==> src/rtl/mem_io_pkg.sv <==
// mem_io_pkg: shared FSM state encoding and address-decode field
// positions for the mem_io_bridge memory/IO steering block.
package mem_io_pkg;

  typedef enum logic [2:0] {
    S_IDLE   = 3'd0,
    S_MEM_RD = 3'd1,
    S_IO_RD  = 3'd2,
    S_IO_WR  = 3'd3,
    S_DONE   = 3'd4
  } state_e;

  // addr[31:10] selects the IO window
  localparam int WIN_LSB = 10;
  localparam int WIN_W   = 32 - WIN_LSB;

  // addr[7:4] selects the IO channel
  localparam int CH_LSB  = 4;
  localparam int CH_W    = 4;

endpackage

==> src/rtl/mem_io_decode.sv <==
// mem_io_decode: combinational address decode for the IO window.
// Ports: win_i (addr[31:10]), chf_i (addr[7:4]) in;
//        ch_o (channel), mapped_o (window hit, ch<N_IO), cs_o (one-hot) out.
module mem_io_decode
  import mem_io_pkg::*;
#(
  parameter int               N_IO    = 4,
  parameter logic [WIN_W-1:0] IO_BASE = 22'h3FFFFF
) (
  input  logic [WIN_W-1:0] win_i,
  input  logic [CH_W-1:0]  chf_i,
  output logic [CH_W-1:0]  ch_o,
  output logic             mapped_o,
  output logic [N_IO-1:0]  cs_o
);

  logic is_io;

  always_comb begin
    is_io    = (win_i == IO_BASE);
    ch_o     = chf_i;
    mapped_o = is_io && ({1'b0, chf_i} < 5'(N_IO));
    for (int k = 0; k < N_IO; k++) begin
      cs_o[k] = mapped_o && (chf_i == CH_W'(k));
    end
  end

endmodule

==> src/rtl/mem_io_bridge.sv <==
// mem_io_bridge: steers CPU loads/stores to Data-Memory or one-hot IO
// channels, stalling the CPU until multi-cycle reads / IO handshakes end.
// Ports: clock, reset (async high), mRead/mWrite/ioRead/ioWrite requests,
//   addr_in, r_rdata, m_rdata, io_rdata, io_ready in; addr_out, write_data,
//   m_we, io_cs, io_rd, io_wr, r_wdata, stall out.
// Option MEM_IO_BUSERR_EN adds bus_err pulse and saturating err_cnt[7:0].
module mem_io_bridge
  import mem_io_pkg::*;
#(
  parameter int               N_IO       = 4,
  parameter int               IO_W       = 16,
  parameter logic [WIN_W-1:0] IO_BASE    = 22'h3FFFFF,
  parameter int               MEM_RD_LAT = 1,
  parameter int               IO_TIMEOUT = 15
) (
  input  logic                   clock,
  input  logic                   reset,
  input  logic                   mRead,
  input  logic                   mWrite,
  input  logic                   ioRead,
  input  logic                   ioWrite,
  input  logic [31:0]            addr_in,
  input  logic [31:0]            r_rdata,
  input  logic [31:0]            m_rdata,
  input  logic [N_IO*IO_W-1:0]   io_rdata,
  input  logic [N_IO-1:0]        io_ready,
  output logic [31:0]            addr_out,
  output logic [31:0]            write_data,
  output logic                   m_we,
  output logic [N_IO-1:0]        io_cs,
  output logic                   io_rd,
  output logic                   io_wr,
  output logic [31:0]            r_wdata,
  output logic                   stall
`ifdef MEM_IO_BUSERR_EN
  ,
  output logic                   bus_err,
  output logic [7:0]             err_cnt
`endif
);

  localparam int CW = $clog2(IO_TIMEOUT + MEM_RD_LAT + 2);

  state_e            state_q, state_d;
  logic [CW-1:0]     cnt_q, cnt_d;
  logic [CH_W-1:0]   ch_q, ch_d;
  logic [N_IO-1:0]   cs_q, cs_d;
  logic              map_q, map_d;
  logic [31:0]       wdata_q, wdata_d;
  logic [31:0]       rdata_q, rdata_d;

  logic [CH_W-1:0]   dec_ch;
  logic              dec_map;
  logic [N_IO-1:0]   dec_cs;
  logic [IO_W-1:0]   io_sel;
  logic [31:0]       io_ext;
  logic              hit;

  mem_io_decode #(
    .N_IO    (N_IO),
    .IO_BASE (IO_BASE)
  ) u_dec (
    .win_i    (addr_in[31:WIN_LSB]),
    .chf_i    (addr_in[CH_LSB +: CH_W]),
    .ch_o     (dec_ch),
    .mapped_o (dec_map),
    .cs_o     (dec_cs)
  );

  // read data of the latched channel, zero-extended
  always_comb begin
    io_sel = '0;
    for (int k = 0; k < N_IO; k++) begin
      if (ch_q == CH_W'(k)) io_sel = io_rdata[k*IO_W +: IO_W];
    end
    io_ext = '0;
    io_ext[IO_W-1:0] = io_sel;
    hit = map_q && |(io_ready & cs_q);
  end

  always_ff @(posedge clock or posedge reset) begin
    if (reset) begin
      state_q <= S_IDLE;
      cnt_q   <= '0;
      ch_q    <= '0;
      cs_q    <= '0;
      map_q   <= 1'b0;
      wdata_q <= '0;
      rdata_q <= '0;
    end else begin
      state_q <= state_d;
      cnt_q   <= cnt_d;
      ch_q    <= ch_d;
      cs_q    <= cs_d;
      map_q   <= map_d;
      wdata_q <= wdata_d;
      rdata_q <= rdata_d;
    end
  end

  always_comb begin
    state_d = state_q;
    cnt_d   = cnt_q;
    ch_d    = ch_q;
    cs_d    = cs_q;
    map_d   = map_q;
    wdata_d = wdata_q;
    rdata_d = rdata_q;
    unique case (state_q)
      S_IDLE: begin
        cnt_d = '0;
        if (mRead) begin
          state_d = S_MEM_RD;
        end else if (!mWrite && (ioRead || ioWrite)) begin
          state_d = ioRead ? S_IO_RD : S_IO_WR;
          ch_d    = dec_ch;
          cs_d    = dec_cs;
          map_d   = dec_map;
          wdata_d = r_rdata;
        end
      end
      S_MEM_RD: begin
        cnt_d = cnt_q + CW'(1);
        if (cnt_q == CW'(MEM_RD_LAT - 1)) begin
          rdata_d = m_rdata;
          state_d = S_DONE;
        end
      end
      S_IO_RD, S_IO_WR: begin
        cnt_d = cnt_q + CW'(1);
        // unmapped channels give up on their first cycle
        if (hit) begin
          state_d = S_DONE;
          if (state_q == S_IO_RD) rdata_d = io_ext;
        end else if (!map_q ||
                     cnt_q == CW'(IO_TIMEOUT - 1)) begin
          state_d = S_DONE;
          if (state_q == S_IO_RD) rdata_d = '0;
        end
      end
      S_DONE:  state_d = S_IDLE;
      default: state_d = S_IDLE;
    endcase
  end

  // gated by reset so IDLE's combinational
  // strobes cannot leak while reset is held
  always_comb begin
    stall      = 1'b0;
    m_we       = 1'b0;
    write_data = '0;
    io_cs      = '0;
    io_rd      = 1'b0;
    io_wr      = 1'b0;
    if (!reset) begin
      unique case (state_q)
        S_IDLE: begin
          stall = mRead ||
                  (!mWrite && (ioRead || ioWrite));
          if (!mRead && mWrite) begin
            m_we       = 1'b1;
            write_data = r_rdata;
          end
        end
        S_MEM_RD: stall = 1'b1;
        S_IO_RD: begin
          stall = 1'b1;
          io_cs = cs_q;
          io_rd = map_q;
        end
        S_IO_WR: begin
          stall      = 1'b1;
          io_cs      = cs_q;
          io_wr      = map_q;
          write_data = map_q ? wdata_q : '0;
        end
        default: ;
      endcase
    end
  end

  assign addr_out = addr_in;
  assign r_wdata  = rdata_q;

`ifdef MEM_IO_BUSERR_EN
  logic       err_q;
  logic [7:0] err_cnt_q;

  always_ff @(posedge clock or posedge reset) begin
    if (reset) begin
      err_q     <= 1'b0;
      err_cnt_q <= '0;
    end else begin
      if (state_d == S_DONE)
        err_q <= (state_q == S_IO_RD ||
                  state_q == S_IO_WR) && !hit;
      if (state_q == S_DONE && err_q &&
          err_cnt_q != 8'hFF)
        err_cnt_q <= err_cnt_q + 8'd1;
    end
  end

  assign bus_err = (state_q == S_DONE) && err_q;
  assign err_cnt = err_cnt_q;
`endif

endmodule
==> config.mk <==
export PLATFORM = ihp-sg13g2
export DESIGN_NAME = mem_io_bridge
export DESIGN_NICKNAME = d
export VERILOG_FILES = /design/src/rtl/mem_io_pkg.sv /design/src/rtl/mem_io_decode.sv /design/src/rtl/mem_io_bridge.sv
export SDC_FILE = /design/constraint.sdc
export NUM_CORES = 1
export LEC_CHECK = 0
export BUFFER_PORTS_ARGS = -buffer_cell sg13g2_buf_1
export CAP_MARGIN = 20
export CORE_ASPECT_RATIO = 1.25
export CORE_MARGIN = 22
export CORE_UTILIZATION = 43
export DETAILED_ROUTE_END_ITERATION = 10
export PLACE_DENSITY_LB_ADDON = 0.1
export SYNTH_ARGS = -nofsm -noshare
export SYNTH_HDL_FRONTEND = slang
export SYNTH_SLANG_ARGS = --single-unit
==> constraint.sdc <==
create_clock -name clock -period 2.95 [get_ports clock]
set_input_delay 0.59 -clock clock [delete_from_list [all_inputs] [get_ports clock]]
set_output_delay 0.59 -clock clock [all_outputs]
set_load 0.005 [all_outputs]
## After elaboration in Yosys (flattened, before gate mapping)

Index checks and enable logic that the tools add are counted.

- Register bits: 81
- Input port bits: 170
- Output and inout port bits: 104
- Logic and storage cells: 85

- $add $sub $neg: 1
- $lt $le $gt $ge: 1
- Equality and inequality tests: 15
- Multiplexer cells: 33
- Bitwise operators: 2
- Reductions and logical operators: 26

Operators by type and width:

| kind | number |
|---|---|
| $mux W32 | 8 |
| $pmux W32 S2 | 2 |
| $mux W16 | 4 |
| $eq A22 B22 Y1 const B | 1 |
| $eq A4 B2 Y1 const B | 4 |
| $mux W3 | 5 |
| $pmux W5 S2 | 1 |
| $mux W1 | 9 |
| $pmux W3 S3 | 1 |
| $eq A4 B1 Y1 const B | 2 |
| $logic_and A1 B1 Y1 | 8 |
| $logic_not A4 Y1 | 2 |
| $mux W4 | 2 |
| $eq A3 B2 Y1 const B | 2 |
| $reduce_and A3 Y1 | 2 |
| $add A5 B1 Y5 const B | 1 |
| $eq A5 B4 Y1 const B | 1 |
| $logic_not A5 Y1 | 1 |
| $and A4 B4 Y4 | 1 |
| $lt A4 B3 Y1 const B | 1 |
| $reduce_and A4 Y1 | 1 |
| $reduce_bool A2 Y1 | 2 |
| $reduce_or A4 Y1 | 1 |
| $eq A3 B1 Y1 const B | 1 |
| 11 further kinds | 15 |

## Logic depth before layout (Yosys ltp)

Gate-level depths: netlist of run 1.

- Word-level depth: 8
- Mapped depth: 9
- Gate-level depth less buffers: 5

## By module

From an unflattened synthesis of run 1, not the netlist that was laid out.

- Cells, all modules: 461
- Area total of the unflattened synthesis: 8,228.2 um2

By module, submodules not included:

| module | instances | cells an instance | area each (um2) | seq. area each (um2) |
|---|---|---|---|---|
| mem_io_bridge | 1 | 439 | 8,017.8 | 3,968.1 |
| mem_io_decode | 1 | 22 | 210.5 | 0.0 |

## Worst setup path before layout of run 1

OpenSTA, ideal clock, no wires.

- Kind: input port to output port
- Start point: input reset
- End point: output write_data[22]
- Data arrival time: 2.424 ns
- Data required time: 2.360 ns
- Slack: -0.064 ns
- Stages: 6
- Path buffers: 2
- Path through: inv_1 > and3_1 > buf_2 > buf_2 > a22oi_1 > inv_1

- Longest elaborated chain between the ends: 1

Ends and longest elaborated chain:

| item | line | text |
|---|---|---|
| start, declared | mem_io_bridge.sv:17 | `input logic reset,` |
| $mux W32 | mem_io_bridge.sv:155 | `if (!reset) begin` |
| end, declared | mem_io_bridge.sv:28 | `output logic [31:0] write_data,` |

Every way passes these cells.

## Worst setup path after layout of run 1

- Start point: register state_q[2]
- End point: output write_data[27]

- Longest elaborated chain between the ends: 3
- Elaborated cells on any way between the ends: 4
- Those cells by class: eq/ne: 1; mux: 2; reduce/logical: 1

Ends and longest elaborated chain:

| item | line | text |
|---|---|---|
| start, declared | mem_io_bridge.sv:44 | `state_e state_q, state_d;` |
| start signal, assigned | mem_io_bridge.sv:91 | `state_q <= state_d;` |
| $eq A3 B2 Y1 or $logic_not A3 Y1 (tied branches) | mem_io_bridge.sv:156 | `unique case (state_q)` |
| $pmux W32 S2 (*) | mem_io_bridge.sv:156 |  |
| $mux W32 (*) | mem_io_bridge.sv:155 |  |

Every way passes the cells marked *; elsewhere a longest branch is shown, timed or not.

==> impl_metrics.csv, run 1 <==
group,metric,value,unit
detailed_routing,wl,21.5,mm
global_routing,grt_max_degree,17,
floorplanning,ios,274,
detailed_routing,drt_first_iter_violations,111,
floorplanning,num_tap_cells,0,
detailed_routing,drc_errors,0,
cts,clock-root-buffer,"buf_8",
global_routing,busiest_layer,"Metal2",
cts,numCtsBuffers,17,
floorplanning,die-area,0.0335,mm2
global_routing,grt_use_metal2,0.214,
power_and_ir_drop,clkPwrFrac,0.257,
yosys,synth-seq-area-share,0.479,
layout,area_growth,29.1,%
layout,nNetsFinal,908,
sta,hold_violations,0,
yosys,synth_cell_types,28,
power_and_ir_drop,power_density,432,mW/mm2
global_routing,grt_remaining_overflow,0,
placed_design,dpl.cell_count,719,
sta,finClkSkew,4.81,ps
detailed_routing,wl_per_cell,28.6,um
floorplanning,initial_core_util,0.443,
layout,layout-drive-gt1-share,0.0306,
critical_path,crit_path_max_fanout,8,
cts,cts_tree,"done",
yosys,synth_top_area_cell,"dfrbpq_1",
global_routing,use_metal3,0.141,
global_routing,grt_pass1_wl,32.3,mm
yosys,yosysMostFrequentCell,"mux2_1",
cts,clk_latency,290,ps
floorplanning,core-area,0.0187,mm2
job,maxCapViolations,0,
critical_path,rr_endpoint,"r_wdata[19]$_DFFE_PP0P_",
placed_design,place_ws,689,ps
critical_path,critical-path-top-delay-family,"simple AND/OR/NAND/NOR gates",
critical_path,worst_ep_arrival_time,1780,ps
critical_path,r2r_slack,1370,ps
sta,fin_ws,580,ps
sta,tightest_slew,371,ps
min_path,hold_path.class,"reg2reg",
power_and_ir_drop,vdd_drop_max,6840,uV
sta,grt_setup_unrepaired,"false",
power_and_ir_drop,pwr-share-comb,0.241,
yosys,ys_ff_latch,81,
floorplanning,dieWidth,168,um
cts,cts_sinks,81,
critical_path,worst_path_most_repeated_cell,"buf_1",
global_routing,track_usage,0.0866,
global_routing,metal4_usage,0.000410,
cts,clock_path_buffers,2,
critical_path,cp-end-kind,"primary output",
critical_path,r2r_cells,8,
layout,nFillCells,1047,
critical_path,timing.rr.start,"state_q[0]$_DFFE_PP0P_",
layout,n_antenna_cell,0,
sta,min_period_over_period,0.803,
yosys,synth_commonest_cells,"mux2_1, dfrbpq_1, inv_1, a22oi_1, o21ai_1",
yosys,synth_top_area_share,0.479,
min_path,holdPathStages,2,
floorplanning,die_h,199,um
sta,drv_slew,0,
yosys,syn_area,0.00829,mm2
cts,cts_resized,0,
critical_path,critPathKind,"reg2out",
critical_path,crit_cells,8,
power_and_ir_drop,p_leak,0.563,uW
detailed_routing,vias_per_cell,5.52,
layout,fin_cells,751,
critical_path,worst_setup_path_start_kind,"flip-flop",
global_routing,antenna_found_initial,0,
run_status,outcome,"complete, but fails checks",
critical_path,crit_buf_inv,4,
power_and_ir_drop,swShare,0.226,
power_and_ir_drop,p_seq_frac,0.502,
yosys,synth.net_count,645,
detailed_routing,via_count,4146,
yosys,yosys_warnings,1,
critical_path,required,2360,ps
yosys,avgSynthCellArea,17.4,um2
critical_path,slowest_delay,260,ps
sta,drv_fanout,1,
yosys,synth_cells,475,
yosys,ys.flop_type,"dfrbpq_1",
global_routing,grt_pass1_vias,4509,
placed_design,hpwlAfterDp,18.6,mm
floorplanning,rows,40,
power_and_ir_drop,netSwitchingPower,1050,uW
detailed_routing,ant_nets,0,
cts,post-cts-setup-buffers,0,
cts,cts.clk_slew.worst_paths,30,ps
sta,relSlewSlack,0.852,
layout,finish.utilization,0.571,
detailed_routing,dr.pass1.iters,4,
critical_path,path_cells,"nand2b_1 -> nor2_2 -> and3_1 -> buf_1 -> buf_1 -> a22oi_1 -> inv_1 -> buf_1",
placed_design,port_buffers,261,
sta,setup_viol,0,
run_status,violations,"max-fanout violations",
placed_design,gp_congestion,0.633,
sta,max_freq,0.422,GHz
cts,htreeDepth,4,
min_path,min_to,"r_wdata[23]$_DFFE_PP0P_",
cts,hold_buffers,0,
power_and_ir_drop,intPower,3580,uW
min_path,worstHoldStart,"r_wdata[23]$_DFFE_PP0P_",
critical_path,critPathSlowestCell,"nand2b_1",
yosys,synthTopCellsByArea,"dfrbpq_1, mux2_1, a22oi_1, o21ai_1, inv_1",
sta,setup_tns,0,ps
sta,layout_min_cycle_time,2370,ps
power groups by stage:
stage	sequential [uW]	clock [uW]	combinational, uW
after detailed placement	2330	0	1130
final	2320	1190	1120
after global routing	2360	1250	1230
after CTS	2330	1210	1130
after floorplan	2280	0	860
after global placement	2330	0	1120
per-stage QoR:
stage	hold slack, ps	area [um2]	total power [uW]
floorplan	277	8290	3140
finish	295	10700	4620
detailed placement	288	9870	3460
global route	314	10700	4850
CTS	299	10700	4670
global placement	285	9870	3450
cell families (layout without fill, tap and decap cells):
logic type / after synthesis / count (layout) / synth area share
simple gates: 93 / 93 / 0.101
xor+xnor: 4 / 4 / 0.00701
compound gates: 94 / 94 / 0.114
buf+inv: 120 / 396 / 0.117
mux: 83 / 83 / 0.182
flops: 81 / 81 / 0.479
worst max-delay path by stage:
stage | end | slack [ps] | from
floorplan | write_data[22] | 590 | reset
global placement | write_data[27] | 760 | reset
detailed placement | write_data[19] | 690 | mRead
CTS | write_data[27] | 560 | state_q[2]$_DFFE_PP0P_
global route | write_data[24] | 420 | state_q[2]$_DFFE_PP0P_
finish | write_data[27] | 580 | state_q[2]$_DFFE_PP0P_
cell type report:
type | count | area, um2 | area share
Clock buffer | 17 | 749 | 0.0700
Clock inverter | 15 | 81.6 | 0.00763
Inverter | 54 | 296 | 0.0276
Multi-Input combinational cell | 274 | 3350 | 0.313
Sequential cell | 81 | 3970 | 0.371
Timing Repair Buffer | 310 | 2250 | 0.210
cell usage in the layout (no fill, tap or decap), drive strengths merged, types with 8 or more instances in the layout:
master	synthesis	final
buf	66	327
mux2	83	83
dfrbpq	81	81
inv	54	69
a22oi	51	51
o21ai	41	41
nand2	37	37
nor2	9	9
nor3	8	8
per-layer routing:
layer   vias up  wire (um)
Metal5        -          0
Metal3       53      10100
Metal2     1881      11200
Metal1     2212          -
Metal4        0        262
worst reg2reg max path, stage by stage (launching register included):
cell	delay (ps)
dfrbpq_1	190
buf_1	150
inv_1	80
nor3_1	110
a22oi_1	90
nor3_2	280
buf_1	240
buf_1	210
o21ai_1	90
registers in the layout (all words and copies together), names as in the netlist:
signal   flops
r_wdata     32
wdata_q     32
cnt_q        5
ch_q         4
cs_q         4
state_q      3
map_q        1
No activity file was read; power rests on OpenSTA's default activity.
==> run 2, diff against run 1 <==
- CORE_UTILIZATION: 43 -> 47
- clock period: 2.95 -> 2.2 ns (I/O delays scaled with it)
==> run 2 against run 1 <==
Net effect:
- the run still ends with max-fanout violations unresolved
- sequential power is 34% higher
- combinational power is 35% higher
- die area is 6.5% lower
- worst setup slack worse by 390 ps
- global-route usage is 0.52 points higher
- wire length is 0.71% higher
- final cell count is 0.40% higher
- final area is 0.25% higher
- utilization is 4.2 points higher
- critical path depth stayed put
- clock power is 34% higher
- count of clock-buffer cells in the layout stayed put
==> impl_metrics.csv, run 2 (synthesized netlist as in run 1, its figures left out) <==
group,metric,value,unit
run_status,outcome,"complete, but fails checks",
run_status,violations,"max-fanout violations",
sta,finClkSkew,7.07,ps
cts,post-cts-setup-buffers,0,
cts,htreeDepth,4,
global_routing,track_usage,0.0919,
global_routing,antenna_found_initial,0,
critical_path,cp-end-kind,"primary output",
min_path,hold_path.class,"reg2reg",
critical_path,worst_setup_path_start_kind,"flip-flop",
floorplanning,core-area,0.0175,mm2
placed_design,place_ws,329,ps
global_routing,grt_pass1_vias,4564,
layout,area_growth,29.4,%
placed_design,port_buffers,261,
sta,setup_viol,0,
floorplanning,initial_core_util,0.474,
power_and_ir_drop,swShare,0.225,
sta,hold_violations,0,
global_routing,busiest_layer,"Metal2",
power_and_ir_drop,p_leak,0.490,uW
floorplanning,num_tap_cells,0,
detailed_routing,dr.pass1.iters,4,
cts,hold_buffers,0,
layout,nFillCells,914,
floorplanning,dieWidth,163,um
sta,layout_min_cycle_time,2010,ps
detailed_routing,vias_per_cell,5.64,
critical_path,worst_path_most_repeated_cell,"buf_1",
critical_path,worst_ep_arrival_time,1570,ps
sta,drv_slew,0,
layout,nNetsFinal,911,
layout,layout-drive-gt1-share,0.0345,
power_and_ir_drop,intPower,4810,uW
cts,clk_latency,290,ps
sta,drv_fanout,1,
global_routing,grt_pass1_wl,31.9,mm
sta,max_freq,0.498,GHz
power_and_ir_drop,p_seq_frac,0.500,
sta,tightest_slew,418,ps
critical_path,required,1760,ps
job,maxCapViolations,0,
critical_path,path_cells,"nand2b_1 -> nor2_2 -> and3_1 -> buf_1 -> buf_2 -> a22oi_1 -> inv_1 -> buf_1",
critical_path,crit_path_max_fanout,8,
global_routing,use_metal3,0.149,
global_routing,metal4_usage,0.000442,
critical_path,critPathKind,"reg2out",
detailed_routing,via_count,4250,
layout,multi_input_area,0.00335,mm2
cts,cts.clk_slew.worst_paths,30,ps
sta,fin_ws,194,ps
cts,cts_resized,0,
global_routing,grt_remaining_overflow,0,
cts,clock-root-buffer,"buf_8",
cts,cts_tree,"done",
critical_path,critical-path-top-delay-family,"simple AND/OR/NAND/NOR gates",
power_and_ir_drop,clkPwrFrac,0.257,
critical_path,crit_buf_inv,4,
detailed_routing,wl_per_cell,28.7,um
floorplanning,ios,274,
critical_path,critPathSlowestCell,"and3_1",
power_and_ir_drop,netSwitchingPower,1400,uW
layout,final_common_cell,"buf_1",
cts,clock_path_buffers,2,
placed_design,gp_congestion,0.608,
layout,seqCellArea,0.00397,mm2
floorplanning,die_h,192,um
global_routing,grt_max_degree,17,
power_and_ir_drop,vdd_drop_max,13000,uV
detailed_routing,ant_nets,0,
detailed_routing,drc_errors,0,
placed_design,placed_area,0.00989,mm2
cts,numCtsBuffers,17,
sta,setup_tns,0,ps
sta,grt_setup_unrepaired,"false",
placed_design,hpwlAfterDp,18.6,mm
power_and_ir_drop,pwr-share-comb,0.243,
layout,final_cell_mix,"buf_1, mux2_1, dfrbpq_1, inv_1, a22oi_1",
layout,n_antenna_cell,0,
detailed_routing,drt_first_iter_violations,173,
power_and_ir_drop,total_power,6210,uW
global_routing,grt_use_metal2,0.227,
detailed_routing,wl,21.6,mm
cts,cts_sinks,81,
sta,min_period_over_period,0.912,
floorplanning,rows,39,
power_and_ir_drop,power_density,579,mW/mm2
sta,relSlewSlack,0.833,
critical_path,slowest_delay,250,ps
sta,worst_hold_slack,293,ps
floorplanning,die-area,0.0313,mm2
layout,stdcell_area,0.0107,mm2
-- run 2: final cells by class --
type | count | area share
clock buffer | 17 | 0.0699
clock inverter | 15 | 0.00761
inverter | 54 | 0.0276
multi-input combinational | 274 | 0.312
sequential | 81 | 0.370
timing repair buffer | 313 | 0.212
-- run 2: routing by layer --
metal | vias to the layer above | routed length, um
Metal4 | 0 | 305
Metal5 | - | 0
Metal3 | 46 | 10100
Metal1 | 2216 | -
Metal2 | 1988 | 11200
-- run 2: power by group through the flow --
stage	clock [uW]	combinational (uW)	sequential, uW
2_1_floorplan	0	1150	3060
3_3_place_gp	0	1500	3120
3_5_place_dp	0	1530	3120
4_1_cts	1630	1530	3120
5_1_grt	1690	1660	3170
6_report	1600	1510	3110
-- run 2: worst min-delay path, cell delays in order, from the launching register on --
cell and delay [ps]:
dfrbpq_1 170, inv_1 40, o21ai_1 50
-- run 2: final timing paths --
check	start	to	slack, ps	cells past startpoint
worst max-delay path	state_q[2]$_DFFE_PP0P_	write_data[28]	190	8
worst min-delay path	r_wdata[17]$_DFFE_PP0P_	r_wdata[17]$_DFFE_PP0P_	290	2
worst max register to register	state_q[0]$_DFFE_PP0P_	wdata_q[8]$_DFFE_PP0P_	540	6
worst min register to register	r_wdata[17]$_DFFE_PP0P_	r_wdata[17]$_DFFE_PP0P_	290	2
max in group asynchronous	reset	r_wdata[16]$_DFFE_PP0P_	1000	5
min in group asynchronous	reset	wdata_q[20]$_DFFE_PP0P_	450	2
-- run 2: stage by stage --
stage          instances  utilization
2_1_floorplan        475            -
3_3_place_gp         722        0.566
3_5_place_dp         722        0.566
4_1_cts              754        0.614
5_1_grt              754        0.614
6_report             754        0.614
==> run 3, diff against run 2 <==
- CORE_ASPECT_RATIO: 1.25 -> 0.8
==> run 3 against run 2 <==
Net effect:
- the flow still finishes with violations (max-fanout violations)
- final cell count grew 0.27%
- via count up 0.38%
- sequential share of layout area fell by 0.094 points
- critical path depth is 1 lower
- global-route usage up 0.21 points
- maximum frequency is 0.92% higher
- non-clock buffer count up 2
- register-to-register slack better by 200 ps
- combinational power about the same
- total power is 0.75% higher
- critical endpoint is now write_data[14]
- largest power group unchanged
==> impl_metrics.csv, run 3 (synthesized netlist as in run 1, its figures left out) <==
group,metric,value,unit
critical_path,rr_endpoint,"wdata_q[25]$_DFFE_PP0P_",
critical_path,setup.worst_path.end,"write_data[14]",
placed_design,gp_congestion,0.658,
sta,min_period_over_period,0.904,
power_and_ir_drop,pwr-share-comb,0.245,
sta,drv_fanout,1,
cts,htreeDepth,4,
critical_path,worst_path_most_repeated_cell,"buf_1",
layout,area_growth,29.7,%
cts,numCtsBuffers,17,
cts,cts_sinks,81,
critical_path,timing.rr.start,"state_q[2]$_DFFE_PP0P_",
critical_path,critPathSlowestCell,"and3_1",
sta,tightest_slew,318,ps
detailed_routing,via_count,4266,
layout,layout-drive-gt1-share,0.0357,
power_and_ir_drop,netSwitchingPower,1440,uW
sta,worst_hold_slack,297,ps
sta,relSlewSlack,0.873,
global_routing,track_usage,0.0940,
floorplanning,die_h,163,um
detailed_routing,ant_nets,0,
cts,cts_resized,0,
floorplanning,dieWidth,192,um
sta,setup_tns,0,ps
floorplanning,initial_core_util,0.477,
critical_path,r2r_slack,740,ps
detailed_routing,dr.pass1.iters,4,
sta,grt_setup_unrepaired,"false",
global_routing,antenna_found_initial,0,
cts,post-cts-setup-buffers,0,
sta,max_freq,0.503,GHz
global_routing,busiest_layer,"Metal2",
run_status,violations,"max-fanout violations",
power_and_ir_drop,p_leak,0.478,uW
critical_path,r2r_cells,5,
cts,cts.clk_slew.worst_paths,30,ps
global_routing,grt_pass1_vias,4691,
detailed_routing,wl_per_cell,29.0,um
detailed_routing,drc_errors,0,
power_and_ir_drop,total_power,6260,uW
min_path,hold_path.class,"reg2reg",
sta,finClkSkew,6.61,ps
layout,n_antenna_cell,0,
power_and_ir_drop,intPower,4810,uW
layout,final_common_cell,"buf_1",
critical_path,slowest_delay,290,ps
critical_path,cp-startpoint,"state_q[2]$_DFFE_PP0P_",
critical_path,cp-end-kind,"primary output",
critical_path,crit_path_max_fanout,8,
critical_path,worst_ep_arrival_time,1550,ps
floorplanning,rows,31,
critical_path,path_cells,"nand2b_1 -> nor2_2 -> and3_1 -> buf_1 -> a22oi_1 -> inv_1 -> buf_1",
critical_path,required,1760,ps
cts,clock_path_buffers,2,
run_status,outcome,"complete, but fails checks",
floorplanning,num_tap_cells,0,
global_routing,use_metal3,0.164,
critical_path,critPathKind,"reg2out",
global_routing,grt_remaining_overflow,0,
global_routing,metal4_usage,0.00203,
power_and_ir_drop,swShare,0.231,
power_and_ir_drop,clkPwrFrac,0.257,
layout,nNetsFinal,913,
layout,fin_cells,756,
sta,setup_viol,0,
cts,cts_tree,"done",
placed_design,hpwlAfterDp,18.5,mm
layout,final_cell_mix,"buf_1, mux2_1, dfrbpq_1, inv_1, a22oi_1",
placed_design,port_buffers,261,
power_and_ir_drop,power_density,582,mW/mm2
critical_path,worst_setup_path_start_kind,"flip-flop",
cts,clock-root-buffer,"buf_8",
job,maxCapViolations,0,
floorplanning,die-area,0.0313,mm2
power_and_ir_drop,p_seq_frac,0.498,
sta,hold_violations,0,
sta,layout_min_cycle_time,1990,ps
sta,drv_slew,0,
floorplanning,ios,274,
floorplanning,core-area,0.0174,mm2
global_routing,grt_max_degree,17,
power_and_ir_drop,vdd_drop_max,6590,uV
detailed_routing,drt_first_iter_violations,200,
global_routing,grt_pass1_wl,33.1,mm
cts,clk_latency,290,ps
global_routing,grt_use_metal2,0.215,
detailed_routing,vias_per_cell,5.64,
cts,hold_buffers,0,
detailed_routing,wl,21.9,mm
placed_design,dpl.cell_count,724,
==> run 3: cell types whose count changed in the layout (fill, tap and decap cells not counted), sizes merged <==
cell	previous run	this run
buf	330	332
==> run 3: power groups by stage <==
stage                     combinational, uW  clock, uW  sequential (uW)
after CTS                              1550       1630             3120
after global routing                   1690       1690             3160
final                                  1530       1610             3110
after global placement                 1520          0             3120
after floorplan                        1150          0             3060
after detailed placement               1540          0             3130
==> run 3: area by class of cell <==
cell class                      count  area, um2
Clock buffer                       17        749
Clock inverter                     15       81.6
Fill cell                         933       6630
Inverter                           54        296
Multi-Input combinational cell    274       3350
Sequential cell                    81       3970
Timing Repair Buffer              315       2310
==> run 3: through the flow <==
stage	utilization	instance area (um2)	setup slack, ps
3_5_place_dp	0.571	9920	342
3_3_place_gp	0.571	9920	398
5_1_grt	0.619	10800	80.2
4_1_cts	0.619	10800	188
2_1_floorplan	-	8290	143
6_report	0.619	10800	212
==> run 3: routing by layer <==
metal,up-vias,share of wire,wire length (um)
Metal2,1955,0.48,10500
Metal1,2225,-,-
Metal4,0,0.022,479
Metal3,86,0.50,11000
Metal5,-,0,0
==> run 3: how the worst min path moves through the flow <==
stage                             from  cells after the start  slack, ps                       to
2_1_floorplan      cs_q[1]$_DFFE_PP0P_                      2        280      cs_q[1]$_DFFE_PP0P_
3_3_place_gp   r_wdata[24]$_DFFE_PP0P_                      2        290  r_wdata[24]$_DFFE_PP0P_
3_5_place_dp   r_wdata[23]$_DFFE_PP0P_                      2        290  r_wdata[23]$_DFFE_PP0P_
4_1_cts                    m_rdata[23]                      3        290  r_wdata[23]$_DFFE_PP0P_
5_1_grt                    m_rdata[23]                      3        290  r_wdata[23]$_DFFE_PP0P_
6_report       r_wdata[22]$_DFFE_PP0P_                      2        300  r_wdata[22]$_DFFE_PP0P_
==> run 3: worst max-delay path, delay by kind of cell (launching register included) <==
family	cells	cell delay [ps]
buffers and inverters	3	340
AOI/OAI and AO/OA	1	100
and+or+nand+nor	3	610
DFF	1	210
